File: config.mk
export PLATFORM = ihp-sg13g2
export DESIGN_NAME = reg_view_disp
export DESIGN_NICKNAME = d
export VERILOG_FILES = /design/src/rtl/reg_view_disp.sv
export SDC_FILE = /design/constraint.sdc
export NUM_CORES = 1
export LEC_CHECK = 0
export BUFFER_PORTS_ARGS = -buffer_cell sg13g2_buf_2
export CORE_MARGIN = 22
export CORE_UTILIZATION = 45
export CTS_CLUSTER_DIAMETER = 120
export CTS_CLUSTER_SIZE = 4
export DETAILED_ROUTE_END_ITERATION = 10
export HOLD_SLACK_MARGIN = 0.12
export PLACE_DENSITY = 0.64
export SKIP_LAST_GASP = 1
export SYNTH_ARGS = -nofsm -noshare
export SYNTH_HDL_FRONTEND = slang
export SYNTH_SLANG_ARGS = --single-unit
export TNS_END_PERCENT = 1
File: constraint.sdc
create_clock -name CLK -period 2.2 [get_ports CLK]
set_clock_uncertainty 0.2 [all_clocks]
set_input_delay 0.22 -clock CLK [delete_from_list [all_inputs] [get_ports CLK]]
set_output_delay 0.22 -clock CLK [all_outputs]
set_load 0.02 [all_outputs]
File: src/rtl/reg_view_disp.sv
// rtl/reg_view_disp.sv - register-bank viewer driving a multiplexed seven-segment display
// Optional feature: define REG_VIEW_ADDR_SHOW_EN to show rd_addr on the top two digits.
module reg_view_disp #(
    parameter int DIGITS      = 8,
    parameter int REFRESH_DIV = 100000,
    parameter int ADDR_W      = 4,
    parameter int HOLD_CYCLES = 50000000
) (
    input  logic              CLK,
    input  logic              rst,
    input  logic              mode,
    input  logic [ADDR_W-1:0] sel,
    input  logic [31:0]       rd_data,
    output logic [ADDR_W-1:0] rd_addr,
    output logic [6:0]        SEG,
    output logic [DIGITS-1:0] AN,
    output logic              DP
);
    localparam int RW = $clog2(REFRESH_DIV);
    localparam int HW = $clog2(HOLD_CYCLES);
    localparam int DW = (DIGITS > 1) ? $clog2(DIGITS) : 1;

    logic [ADDR_W-1:0] rd_addr_q, rd_addr_d;
    logic [HW-1:0]     dwell_q, dwell_d;
    logic [31:0]       shadow_q;
    logic [RW-1:0]     refresh_q, refresh_d;
    logic [DW-1:0]     digit_q, digit_d;
    logic [6:0]        seg_q, seg_d;
    logic [DIGITS-1:0] an_q, an_d;
    logic              dp_q, dp_d;
    logic [3:0]        nib;

    function automatic logic [6:0] hex_seg(input logic [3:0] v);
        logic [6:0] s;
        case (v)
            4'h0: s = 7'b1000000;
            4'h1: s = 7'b1111001;
            4'h2: s = 7'b0100100;
            4'h3: s = 7'b0110000;
            4'h4: s = 7'b0011001;
            4'h5: s = 7'b0010010;
            4'h6: s = 7'b0000010;
            4'h7: s = 7'b1111000;
            4'h8: s = 7'b0000000;
            4'h9: s = 7'b0010000;
            4'hA: s = 7'b0001000;
            4'hB: s = 7'b0000011;
            4'hC: s = 7'b1000110;
            4'hD: s = 7'b0100001;
            4'hE: s = 7'b0000110;
            default: s = 7'b0001110;
        endcase
        return s;
    endfunction

    // Manual mode holds the dwell counter at zero, so entering auto always starts a fresh dwell.
    always_comb begin
        rd_addr_d = sel;
        dwell_d   = '0;
        if (mode) begin
            rd_addr_d = rd_addr_q;
            if (dwell_q == HW'(HOLD_CYCLES - 1)) begin
                rd_addr_d = rd_addr_q + ADDR_W'(1);
            end else begin
                dwell_d = dwell_q + HW'(1);
            end
        end
    end

    always_comb begin
        refresh_d = refresh_q + RW'(1);
        digit_d   = digit_q;
        if (refresh_q == RW'(REFRESH_DIV - 1)) begin
            refresh_d = '0;
            digit_d   = (digit_q == DW'(DIGITS - 1)) ? '0 : digit_q + DW'(1);
        end
    end

`ifdef REG_VIEW_ADDR_SHOW_EN
    logic [7:0] addr_ext;
    assign addr_ext = 8'(rd_addr_q);
`endif

    always_comb begin
        nib  = 4'h0;
        dp_d = !((digit_q == '0) && mode);
        for (int i = 0; i < DIGITS; i++) begin
            if (digit_q == DW'(i)) begin
                nib = shadow_q[4*i +: 4];
            end
        end
`ifdef REG_VIEW_ADDR_SHOW_EN
        if (DIGITS >= 4) begin
            if (digit_q == DW'(DIGITS - 1)) begin
                nib = addr_ext[7:4];
            end else if (digit_q == DW'(DIGITS - 2)) begin
                nib  = addr_ext[3:0];
                dp_d = 1'b0;
            end
        end
`endif
        seg_d = hex_seg(nib);
    end

    always_comb begin
        an_d = '1;
        for (int i = 0; i < DIGITS; i++) begin
            an_d[i] = !(digit_q == DW'(i));
        end
    end

    always_ff @(posedge CLK) begin
        if (!rst) begin
            rd_addr_q <= '0;
            dwell_q   <= '0;
            shadow_q  <= '0;
            refresh_q <= '0;
            digit_q   <= '0;
            seg_q     <= 7'b1111111;
            an_q      <= '1;
            dp_q      <= 1'b1;
        end else begin
            rd_addr_q <= rd_addr_d;
            dwell_q   <= dwell_d;
            shadow_q  <= rd_data;
            refresh_q <= refresh_d;
            digit_q   <= digit_d;
            seg_q     <= seg_d;
            an_q      <= an_d;
            dp_q      <= dp_d;
        end
    end

    assign rd_addr = rd_addr_q;
    assign SEG     = seg_q;
    assign AN      = an_q;
    assign DP      = dp_q;

endmodule

* Word-level counts from Yosys, hierarchy flattened
Memories as Yosys holds them, arrays and structs flattened. A register that Yosys moved wholly into a read port is not among the register bits. Cells that the tools add are included. W data, S select, Z words.
Word-level totals: register bits after elaboration 91, memories kept 1, input port bits 39, output and inout bits 20, logic and storage cells 49, ROM bits 112
Operators by class: bitwise operators 2, add/sub/neg operators 4, reductions and logical operators 14, eq/ne operators 10, mux-type cells 11
Memories:
- (no name shown) | depth 16, width 7, rd ports 1, clocked after Yosys merged registers in 1, wr ports 0, line 35 | case (v)
Operators with widths (count):
- $mux W4 | 10
- $add A26 B1 Y26 const B | 1
- $eq A26 B26 Y1 const B | 1
- $add A17 B1 Y17 const B | 1
- $eq A17 B17 Y1 const B | 1
- $eq A3 B3 Y1 const B | 4
- $logic_not A1 Y1 | 10
- $eq A3 B2 Y1 const B | 2
- $add A4 B1 Y4 const B | 1
- $add A3 B1 Y3 const B | 1
- $eq A3 B1 Y1 const B | 1
- $logic_not A3 Y1 | 1
- $mux W3 | 1
- $reduce_or A3 Y1 | 1
- $ne A2 B1 Y1 const B | 1
- $not A1 Y1 | 2
- $reduce_or A2 Y1 | 1
- $logic_and A1 B1 Y1 | 1

* Longest topological paths before layout
Gate-level depths: netlist (run 1).
word-level depth 9, gate-level depth with buffers 9

* Least setup slack after synthesis (run 1)
Ideal clock, no wire load.
path type reg-to-reg, start point register dwell_q[0], end point register dwell_q[23], path buffers 0, path slack 0.661 ns, stages on the path, launching flop included 7, data arrival time 1.219 ns, cell sequence dfrbpq_1 -> and4_2 -> nand3_1 -> nor4_2 -> nand4_1 -> xor2_1 -> nor2_2
On the way: longest elaborated chain between the ends 2
RTL lines:
- start, declared | line 24 | logic [HW-1:0] dwell_q, dwell_d;
- start signal, assigned | line 124 | dwell_q <= dwell_d;
- parallel branches: the longest is 2 deep, another holds $add A26 B1 Y26
Several ways; the timed one is not identified. A chain may end at the register's enable or synchronous reset.

* Worst setup path in the final report (run 1)
start point register digit_q[1], end point register seg_q[6] (netlist: SEG[6])
On the way: longest elaborated chain between the ends 9
RTL lines:
- start, declared | line 27 | logic [DW-1:0] digit_q, digit_d;
- start signal, assigned | line 127 | digit_q <= digit_d;
- $logic_not A3 Y1 | line 88 | if (digit_q == DW'(i)) begin
- $mux W4 (7 in series) | line 88
- $mux W4 (*) | line 88
- end, declared | line 28 | logic [6:0] seg_q, seg_d;
Every way passes the cells marked *; elsewhere a longest branch is shown, timed or not.

==> parameters.txt, run 1 <==
Parameter                              Value

Clock tree
  Setup Fix Bufs, Post-CTS    0
  Total clock buffers created by CTS    17
  Clk sinks    98
  CTS clock-pin slew for the worst setup and hold paths    approximately 0.04 ns
  Resized Gates After CTS    0
  Number of H-tree levels    4
  Clock buffer depth    2
  Root Buffer Master    sg13g2_buf_4
  CTS hold repair buffers    48
  Insertion delay of the later-clocked pin in the worst-skew pair    0.34 ns
  TritonCTS clock tree    built

Pwr
  Static Leakage    500 nW
  Power density cells    ~350 nW/um^2
  Worst IR Drop VDD    2600 uV

Floorplanning
  Area enclosed by the die boundary    31,700 sq um
  Area of the core region    about 18,000 sq um
  X dimension of the die    178 um
  Die height    around 180 um
  Effective utilization at floorplan    0.457
  Tap Cells    0
  Cell row count    35
  Ports placed on the boundary    59

Setup path
  Worst Path Required    2.21 ns
  Sort of element at the start of the critical path    flip-flop
  Max stage delay cell, worst path    sg13g2_dfrbpq_1
  Capturing element type of the critical path    flip-flop
  Slowest stage delay, CP    0.25 ns
  Crit. Startpoint    digit_q[1]
  CP Class    reg -> reg
  Arrival time of the worst setup path    around 1.9 ns
  Crit Reg-Reg Startpoint    digit_q[1]
  CP cell instances    buf_1 -> buf_1 -> and2_1 -> a22oi_1 -> o21ai_1 -> buf_1 -> nand2_1 -> mux2_1 -> o21ai_1
  Crit-path most repeated cell    sg13g2_buf_1
  Maximum fanout count along the critical path    8

Global routing
  Total congestion overflow    0
  Overall routing resource usage    0.0585
  Via count of the first global-routing pass    3,421
  Number of antenna violations at the first check in global routing    0
  Maximum number of pins on one net before global-route repair    17
  Wire length of the first global-routing pass    about 21,000 um

Logic synthesis
  Sequential share of the synthesized area    0.595
  Area of the mapped netlist    8070 sq um
  Number of distinct library cell variants in the gate-level netlist after synthesis    33
  Leading post-synthesis cells by cell area    sg13g2_dfrbpq_1 (59%), sg13g2_nor2_1 (5.4%), sg13g2_and2_1 (4.9%)
  Yosys top cell area share    0.595
  Yosys Warn Count    1
  Avg Cell Area, Syn    19.3 sq um
  Primary flip-flop cell chosen by synthesis mapping    sg13g2_dfrbpq_1
  Number of flip-flops and latches in the synthesized netlist    98
  Dominant cell type by area after synthesis    sg13g2_dfrbpq_1
  Number of standard cells after synthesis    419

Final layout
  Diodes inserted    0
  Share of the core filled with cells in the final layout    0.599
  Fraction of final layout cells sized beyond drive strength 1    0.123
  Fin nets    686
  P&R area growth vs syn    31.1%

Timing
  Slew at the pin closest to its max-slew limit    roughly 0.4 ns
  Top achievable clock speed    about 530 MHz
  Number of endpoints failing setup at the final stage    0
  Pins over their fanout limit    1
  Max-slew violations    0
  Post-route worst hold slack    0.123 ns
  Post-route minimum period    about 1.9 ns
  Setup_tns    0 ns
  Final hold viol count    0
  Final WS setup    roughly 0.31 ns
  RSZ-0062 raised after global routing    false
  Slew headroom    0.838
  Final period utilization    0.858

Outcome
  Run status    finished, violations left
  Violations in the final reports    fanout limit

Placed design
  Worst-case setup slack after placement    0.339 ns
  Detailed placer's ending HPWL    9920 um
  Count of input and output buffers    58
  Routability Congestion    0.510

Drt
  Post-route Metal2 wirelength    7460 um
  Drt pass-1 iters    4
  Mean number of vias per cell    4.90
  Max Used Layer    Metal4
  DRC errors left    0
  DRC marker count from the first detailed-route iteration    between 80 and 90
  Count of nets left with antenna violations after detail routing    0
  Via count    3,229
  Routed WL per cell    ~20 um
  Wire length after detailed routing    13,100 um
  Metal4 wirelength from detailed routing    63 um
  Metal3 wirelength from detailed routing    5580 um

Min path
  Path type of the worst min-delay path    reg -> reg
  Startpoint of the most critical hold path    refresh_q[0]

Run
  Max_cap viols    0
[critical path, delay by kind of cell, from the launching register on]
kind | cells | cell delay, ns
and+or+nand+nor | 2 | 0.26
DFF | 1 | 0.25
AOI/OAI and AO/OA | 3 | 0.28
muxes | 1 | 0.13
buffers and inverters | 3 | 0.63
[stage by stage]
stage	instance area, sq um	instances	power, W
after floorplan	8780	516	0.00256
after detailed placement	9330	580	0.00262
after global routing	10600	659	0.00378
final	10600	659	0.00366
after global placement	9330	580	0.00262
after CTS	10600	659	0.00369
[sequential cells by signal (all words and copies together), names as in the netlist]
signal and cells:
shadow_q 32, dwell_q 26, refresh_q 17, AN 8
SEG 7, rd_addr 4, digit_q 3, DP 1
[worst paths after layout]
check	to	slack [ns]	cells past startpoint
worst max-delay path	SEG[6]	0.31	9
worst max register to register	SEG[6]	0.31	9
worst min register to register	refresh_q[0]	0.12	1
worst min-delay path	refresh_q[0]	0.12	1
[where the power goes]
| part | internal (W) | switching [W] |
|---|---|---|
| registers | 0.00243 | 0.0000136 |
| clock network | 0.000568 | 0.000448 |
| logic | 0.000109 | 0.0000912 |
| total | 0.00311 | 0.000553 |
[logic make-up (layout without fill, tap and decap cells)]
family | count (synthesis) | after routing | share of synthesized area
DFF | 98 | 98 | 0.595
AOI/OAI and AO/OA | 31 | 31 | 0.0391
buffers and inverters | 31 | 174 | 0.0276
other | 1 | 98 | 0.000899
and+or+nand+nor | 197 | 197 | 0.215
xor gates and xnor gates | 49 | 49 | 0.0881
muxes | 12 | 12 | 0.0344
[per-layer routing]
metal / global-route usage / up-vias
Metal4: 0 / 0
Metal5: 0 / -
Metal2: 0.149 / 1375
Metal1: - / 1835
Metal3: 0.0918 / 19
[cell type report]
class / instances / area (sq um)
Fill cell: 932 / 7070
Sequential cell: 98 / 4800
Multi-Input combinational cell: 289 / 3040
Timing Repair Buffer: 131 / 1490
Tie cell: 98 / 711
Clock buffer: 17 / 392
Clock inverter: 14 / 76.2
Inverter: 12 / 67.1
[Yosys cell counts (2+ instances only)]
| library cell | instances |
|---|---|
| sg13g2_dfrbpq_1 | 98 |
| sg13g2_nor2_1 | 60 |
| sg13g2_and2_1 | 44 |
| sg13g2_xor2_1 | 26 |
| sg13g2_xnor2_1 | 23 |
| sg13g2_nand2_1 | 22 |
| sg13g2_nand3_1 | 20 |
| sg13g2_o21ai_1 | 12 |
| sg13g2_inv_1 | 11 |
| sg13g2_nor2b_1 | 11 |
| sg13g2_a21oi_1 | 10 |
| sg13g2_buf_2 | 10 |
| sg13g2_buf_1 | 9 |
| sg13g2_mux2_1 | 9 |
| sg13g2_nand4_1 | 9 |
| sg13g2_and4_1 | 7 |
| sg13g2_nor3_1 | 6 |
| sg13g2_nand2b_1 | 5 |
| sg13g2_a21o_1 | 4 |
| sg13g2_a221oi_1 | 3 |
| sg13g2_mux4_1 | 3 |
| sg13g2_nor4_1 | 3 |
| sg13g2_or2_1 | 3 |
| sg13g2_a22oi_1 | 2 |
[cell usage in the layout, fill, tap and decap left out, drive strengths merged, types with 10 or more instances in the layout]
cell type / n
inv: 26
and2: 44
a21oi: 10
nand2: 22
xnor2: 23
nor2: 61
nor2b: 11
nand3: 20
xor2: 26
buf: 100
dfrbpq: 98
dlygate4sd3: 48
o21ai: 12
tiehi: 98
No activity file was read; power rests on OpenSTA's default activity.
==> run 2, diff against run 1 <==
- ABC_AREA: unset -> 1
==> run 2 against run 1 <==
  * The run still ends with fanout limit unresolved
  * Hold slack lost 0.0096 ns
  * Maximum frequency shrank 4.3%
  * Critical path type unchanged
  * Synthesized cell count grew 21%
==> parameters.txt, run 2 <==
Parameter                              Value

Outcome
  Run status    finished, violations left
  Violations in the final reports    fanout limit

Timing
  Post-route minimum period    1.97 ns
  Number of endpoints failing setup at the final stage    0
  Final hold viol count    0
  Final period utilization    0.896
  Max-slew violations    0
  Final WS setup    around 0.23 ns
  Slew headroom    0.857
  Top achievable clock speed    507 MHz
  Setup_tns    0 ns
  Pins over their fanout limit    1
  Slew at the pin closest to its max-slew limit    ~0.36 ns
  RSZ-0062 raised after global routing    false

Drt
  Metal4 wirelength from detailed routing    206 um
  Via count    3,694
  Drt pass-1 iters    4
  DRC errors left    0
  Post-route Metal2 wirelength    between 8000 and 9000 um
  Count of nets left with antenna violations after detail routing    0
  Wire length after detailed routing    between 10,000 and 15,000 um
  Metal3 wirelength from detailed routing    ~5600 um
  Routed WL per cell    approximately 18 um
  Mean number of vias per cell    4.72
  DRC marker count from the first detailed-route iteration    120

Final layout
  P&R area growth vs syn    38.8%
  Highest-count cells in the layout ignoring fill and taps    sg13g2_inv_1 (112), sg13g2_dfrbpq_1 (98), sg13g2_tiehi (98), sg13g2_nand2_1 (92), sg13g2_dlygate4sd3_1 (86)
  Area of all placed cells without fillers    11,100 sq um
  Biggest register    shadow_q
  Fraction of final layout cells sized beyond drive strength 1    0.126
  Flip-flop count of the largest register after layout    32
  Regs by FF count    shadow_q (32), dwell_q (26), refresh_q (17)
  Diodes inserted    0
  Fin cells    ~800
  Fin nets    810
  Most common cell after layout, fill and taps aside    sg13g2_inv_1

Floorplanning
  Area of the core region    17,700 sq um
  Area enclosed by the die boundary    around 32,000 sq um
  Die height    178 um
  Effective utilization at floorplan    0.455
  Tap Cells    0
  X dimension of the die    178 um
  Ports placed on the boundary    59
  Cell row count    35

Pwr
  Fraction of power consumed by sequential logic    0.662
  Sum of internal, switching and leakage power    0.00369 W
  Static Leakage    477 nW
  Int Pwr    0.00313 W
  Switching part of the total power    0.153
  Clock network power share    0.275
  Switching power    0.000565 W
  Worst IR Drop VDD    between 4000 and 5000 uV
  Power density cells    between 300 and 400 nW/um^2
  Combinational cell fraction of total power    0.063

Setup path
  Arrival time of the worst setup path    1.99 ns
  Sort of element at the start of the critical path    flip-flop
  Reg2Reg Depth    14
  Maximum fanout count along the critical path    5
  Worst Path Required    2.21 ns
  Capturing element type of the critical path    flip-flop
  Worst-case register-to-register setup slack    ~0.23 ns
  Critical R2R Capture    rd_addr[0]
  Crit. Startpoint    dwell_q[0]
  Crit Reg-Reg Startpoint    dwell_q[0]
  CP Class    reg -> reg

Global routing
  Overall routing resource usage    0.0644
  Number of antenna violations at the first check in global routing    0
  Total congestion overflow    0
  Maximum number of pins on one net before global-route repair    17
  Via count of the first global-routing pass    ~3,800
  Wire length of the first global-routing pass    between 20,000 and 25,000 um

Min path
  Startpoint of the most critical hold path    refresh_q[2]
  Worst hold path depth    2
  Path type of the worst min-delay path    reg -> reg
  Worst-case hold path end point    refresh_q[2]

Clock tree
  Insertion delay of the later-clocked pin in the worst-skew pair    around 0.34 ns
  Clk sinks    98
  Total clock buffers created by CTS    17
  Root Buffer Master    sg13g2_buf_4
  Number of H-tree levels    4
  CTS clock-pin slew for the worst setup and hold paths    0.04 ns
  Resized Gates After CTS    0
  Clock buffer depth    2
  TritonCTS clock tree    built

Placed design
  Detailed placer's ending HPWL    9790 um
  Count of input and output buffers    58
  Routability Congestion    about 0.51
  Area of placed instances    ~9300 sq um
  Worst-case setup slack after placement    0.384 ns
  Total instance count after detailed placement    ~660

Logic synthesis
  Number of flip-flops and latches in the synthesized netlist    98
  Yosys top cell area share    0.598
  Leading post-synthesis cells by cell area    sg13g2_dfrbpq_1 (60%), sg13g2_nand2_1 (8.3%), sg13g2_inv_1 (6.6%)
  Primary flip-flop cell chosen by synthesis mapping    sg13g2_dfrbpq_1
  Number of standard cells after synthesis    505
  Dominant cell type by area after synthesis    sg13g2_dfrbpq_1
  Avg Cell Area, Syn    15.9 sq um
  Most frequent cells after synthesis    sg13g2_dfrbpq_1 (98), sg13g2_inv_1 (98), sg13g2_nand2_1 (92)
  Yosys Warn Count    1
  Sequential share of the synthesized area    0.598
  Area of the mapped netlist    8030 sq um
  Number of distinct library cell variants in the gate-level netlist after synthesis    27

Run
  Max_cap viols    0
-- run 2: changes by cell type after synthesis, sizes merged, moves of 8 or more --
cell   delta
nand2    +78
inv      +87
xor2     -24
and4      -8
buf      -10
mux2      -9
nor3     +34
xnor2    -20
and2     -41
-- run 2: stage by stage --
stage / util / hold WS [ns]
global route: 0.631 / 0.141
finish: 0.631 / 0.114
floorplan: - / 0.0551
global placement: 0.524 / 0.0680
CTS: 0.630 / 0.120
detailed placement: 0.524 / 0.0819
-- run 2: cell type report --
class                   count  area, sq um
inverters                  99          544
clock buffers              17          392
fillers                   902         6510
flip-flops and latches     98         4800
clock inverters            14         76.2
repair buffers            159         2040
tie cells                  98          711
multi-input cells         298         2580
-- run 2: critical path: stages, from the launching register on --
cell and delay [ns]:
sg13g2_dfrbpq_1 0.20, sg13g2_nand2_2 0.07, sg13g2_nor2b_2 0.08, sg13g2_nand2_2 0.06
sg13g2_nor2b_2 0.10, sg13g2_nand2_2 0.08, sg13g2_nor2_2 0.06, sg13g2_inv_1 0.05
sg13g2_nor2_1 0.05, sg13g2_inv_1 0.06, sg13g2_o21ai_1 0.19, sg13g2_o21ai_1 0.11
sg13g2_inv_1 0.07, sg13g2_a21oi_1 0.08, sg13g2_dlygate4sd3_1 0.39
-- run 2: per-layer routing --
metal,vias to the layer above,track usage,share of wire
Metal5,-,0,0
Metal3,38,0.0932,0.39
Metal4,0,0.00102,0.014
Metal1,2092,-,-
Metal2,1564,0.173,0.60
-- run 2: kinds of logic (layout without fill, tap and decap cells) --
kind of cell	after synthesis	after routing	share of synthesized area
compound gates	40	40	0.0465
xor+xnor	5	5	0.00904
buf+inv	108	289	0.0800
flops	98	98	0.598
other cells	1	98	0.000904
simple gates	253	253	0.266
-- run 2: what timing repair did --
action                                  in CTS  in global routing
hold buffers                                86                  0
setup buffers                                0                  3
endpoints found under the setup margin       0                  1
hold endpoints to repair                    58                  0
-- run 2: how the worst max path moves through the flow --
stage / endpoint / slack (ns) / cells past startpoint
final: rd_addr[0] / 0.23 / 14
after global routing: rd_addr[0] / 0.04 / 14
after CTS: rd_addr[0] / 0.24 / 14
after detailed placement: dwell_q[1] / 0.38 / 14
after global placement: dwell_q[4] / 0.47 / 14
after floorplan: dwell_q[25] / 0.64 / 13
-- run 2: power by group through the flow --
stage / Sequential [W] / Clock (W) / Combinational, W
6_report: 0.00245 / 0.00102 / 0.000233
5_1_grt: 0.00245 / 0.00110 / 0.000259
4_1_cts: 0.00245 / 0.00105 / 0.000225
3_5_place_dp: 0.00247 / 0 / 0.000143
3_3_place_gp: 0.00247 / 0 / 0.000141
2_1_floorplan: 0.00248 / 0 / 0.0000786
==> run 3, diff against run 2 <==
- CORE_UTILIZATION: 45 -> 40
- PLACE_DENSITY: 0.64 -> 0.58
- SLEW_MARGIN: unset -> 20
==> run 3 against run 2 <==
  * Clock power grew 61%
  * Cell area grew 0.72%
  * Utilization shrank 6.5 points
  * Clock-buffer cell count is the same
  * Non-clock buffer count shrank 17
  * Largest cell class unchanged
  * Die area grew 9.3%
  * Flip-flop and latch count is the same
  * Total power grew 16%
  * Sequential share of layout area shrank 0.31 points
  * Critical endpoint is now rd_addr[1]
  * Register-to-register slack lost 0.07 ns
  * Combinational power shrank 9.4%
  * The run still ends with fanout limit unresolved
  * Critical path depth grew 1
==> parameters.txt, run 3 (same netlist as run 2, synthesis figures left out) <==
Parameter                              Value

Drt
  Metal3 wirelength from detailed routing    around 5600 um
  Via count    about 3,600
  DRC errors left    0
  Wire length after detailed routing    13,700 um
  DRC marker count from the first detailed-route iteration    106
  Metal4 wirelength from detailed routing    approximately 180 um
  Routed WL per cell    17.9 um
  Drt pass-1 iters    5
  Mean number of vias per cell    about 4.7
  Count of nets left with antenna violations after detail routing    0
  Post-route Metal2 wirelength    7980 um

Global routing
  Overall routing resource usage    0.0576
  Wire length of the first global-routing pass    22,600 um
  Total congestion overflow    0
  Number of antenna violations at the first check in global routing    0
  Via count of the first global-routing pass    3,775
  Maximum number of pins on one net before global-route repair    17

Outcome
  Run status    finished, violations left
  Violations in the final reports    fanout limit

Floorplanning
  Cell row count    37
  Die height    186 um
  Effective utilization at floorplan    0.406
  Ports placed on the boundary    59
  Tap Cells    0
  Area enclosed by the die boundary    34,500 sq um
  Area of the core region    19,800 sq um
  X dimension of the die    approximately 190 um

Setup path
  CP Class    reg -> reg
  Critical R2R Capture    rd_addr[1]
  Maximum fanout count along the critical path    8
  Worst-case register-to-register setup slack    roughly 0.16 ns
  Crit Reg-Reg Startpoint    dwell_q[0]
  Arrival time of the worst setup path    about 2.0 ns
  Capturing element type of the critical path    flip-flop
  Worst Path Required    roughly 2.2 ns
  Reg2Reg Depth    15
  Sort of element at the start of the critical path    flip-flop

Final layout
  Fin nets    793
  Regs by FF count    shadow_q (32), dwell_q (26), refresh_q (17)
  Multi-input logic area    2580 sq um
  Area of all placed cells without fillers    11,200 sq um
  Most common cell after layout, fill and taps aside    sg13g2_inv_1
  P&R area growth vs syn    39.8%
  Fraction of final layout cells sized beyond drive strength 1    0.129
  Biggest register    shadow_q
  Flip-flop count of the largest register after layout    32
  Number of fill cells    approximately 1,100
  Sequential cell area    a little under 5000 sq um
  Highest-count cells in the layout ignoring fill and taps    sg13g2_inv_1 (112), sg13g2_dfrbpq_1 (98), sg13g2_tiehi (98), sg13g2_nand2_1 (92), sg13g2_dlygate4sd3_1 (69)
  Diodes inserted    0

Placed design
  Area of placed instances    about 9000 sq um
  Detailed placer's ending HPWL    10,300 um
  Count of input and output buffers    58
  Routability Congestion    roughly 0.5

Timing
  Max-slew violations    0
  Top achievable clock speed    490 MHz
  Post-route minimum period    2.04 ns
  RSZ-0062 raised after global routing    false
  Slew at the pin closest to its max-slew limit    ~0.49 ns
  Slew headroom    0.803
  Final hold viol count    0
  Final period utilization    0.927
  Setup_tns    0 ns
  Pins over their fanout limit    1
  Number of endpoints failing setup at the final stage    0

Clock tree
  Clock buffer depth    2
  Number of H-tree levels    4
  Clk sinks    98
  Root Buffer Master    sg13g2_buf_8
  Insertion delay of the later-clocked pin in the worst-skew pair    0.29 ns
  CTS clock-pin slew for the worst setup and hold paths    0.03 ns
  Total clock buffers created by CTS    17
  TritonCTS clock tree    built
  Resized Gates After CTS    0

Pwr
  Static Leakage    about 610 nW
  Power density cells    383 nW/um^2
  Worst IR Drop VDD    14,000 uV

Min path
  Worst-case hold path end point    dwell_q[14]
  Startpoint of the most critical hold path    dwell_q[14]
  Path type of the worst min-delay path    reg -> reg
  Worst hold path depth    2

Run
  Max_cap viols    0
-- run 3: what timing repair did --
item | CTS | global route
hold endpoints to repair | 57 | 0
hold buffers | 69 | 0
setup endpoints to repair | 0 | 1
setup buffers | 0 | 1
-- run 3: per-layer routing --
metal	part of all wire	GRT usage
Metal2	0.58	0.153
Metal3	0.41	0.0853
Metal4	0.013	0.000266
Metal5	0	0
-- run 3: where the power goes --
group | total, W | internal [W] | switching (W)
logic | 0.000211 | 0.000111 | 0.0000990
registers | 0.00245 | 0.00244 | 0.0000114
clock network | 0.00164 | 0.00111 | 0.000536
total | 0.00430 | 0.00366 | 0.000647
-- run 3: layout make-up --
class                           instances  area share
Inverter                               99      0.0485
Timing Repair Buffer                  142       0.157
Clock inverter                         14     0.00679
Sequential cell                        98       0.428
Clock buffer                           17      0.0668
Tie cell                               98      0.0634
Multi-Input combinational cell        298       0.230
-- run 3: worst max-delay path by stage --
stage / start / to / slack [ns] / cells after the start
5_1_grt: dwell_q[16] / rd_addr[1] / 0.02 / 10
3_5_place_dp: digit_q[0] / SEG[3] / 0.31 / 14
2_1_floorplan: dwell_q[0] / dwell_q[25] / 0.64 / 13
6_report: dwell_q[0] / rd_addr[1] / 0.16 / 15
4_1_cts: dwell_q[0] / rd_addr[1] / 0.05 / 15
3_3_place_gp: digit_q[0] / SEG[3] / 0.38 / 14
-- run 3: critical path, cell delays in order (launching register included) --
cell and delay (ns):
sg13g2_dfrbpq_1 0.20, sg13g2_nand2_2 0.06, sg13g2_nor2b_2 0.08, sg13g2_nand2_2 0.07
sg13g2_nor2b_2 0.10, sg13g2_nand2_2 0.07, sg13g2_nor2_2 0.06, sg13g2_inv_1 0.04
sg13g2_nor2_1 0.05, sg13g2_inv_1 0.06, sg13g2_o21ai_1 0.15, sg13g2_nor2_2 0.11
sg13g2_inv_4 0.06, sg13g2_buf_1 0.13, sg13g2_a22oi_1 0.08, sg13g2_dlygate4sd3_1 0.39
-- run 3: per-stage QoR --
step,worst slack [ns],instances,total power (W),utilization,hold WS (ns)
floorplan,0.638,602,0.00256,-,0.0551
global placement,0.384,665,0.00261,0.468,0.0686
detailed placement,0.308,665,0.00262,0.468,0.0742
CTS,0.0549,765,0.00435,0.566,0.122
global route,0.0203,766,0.00444,0.567,0.137
finish,0.161,766,0.00430,0.567,0.118
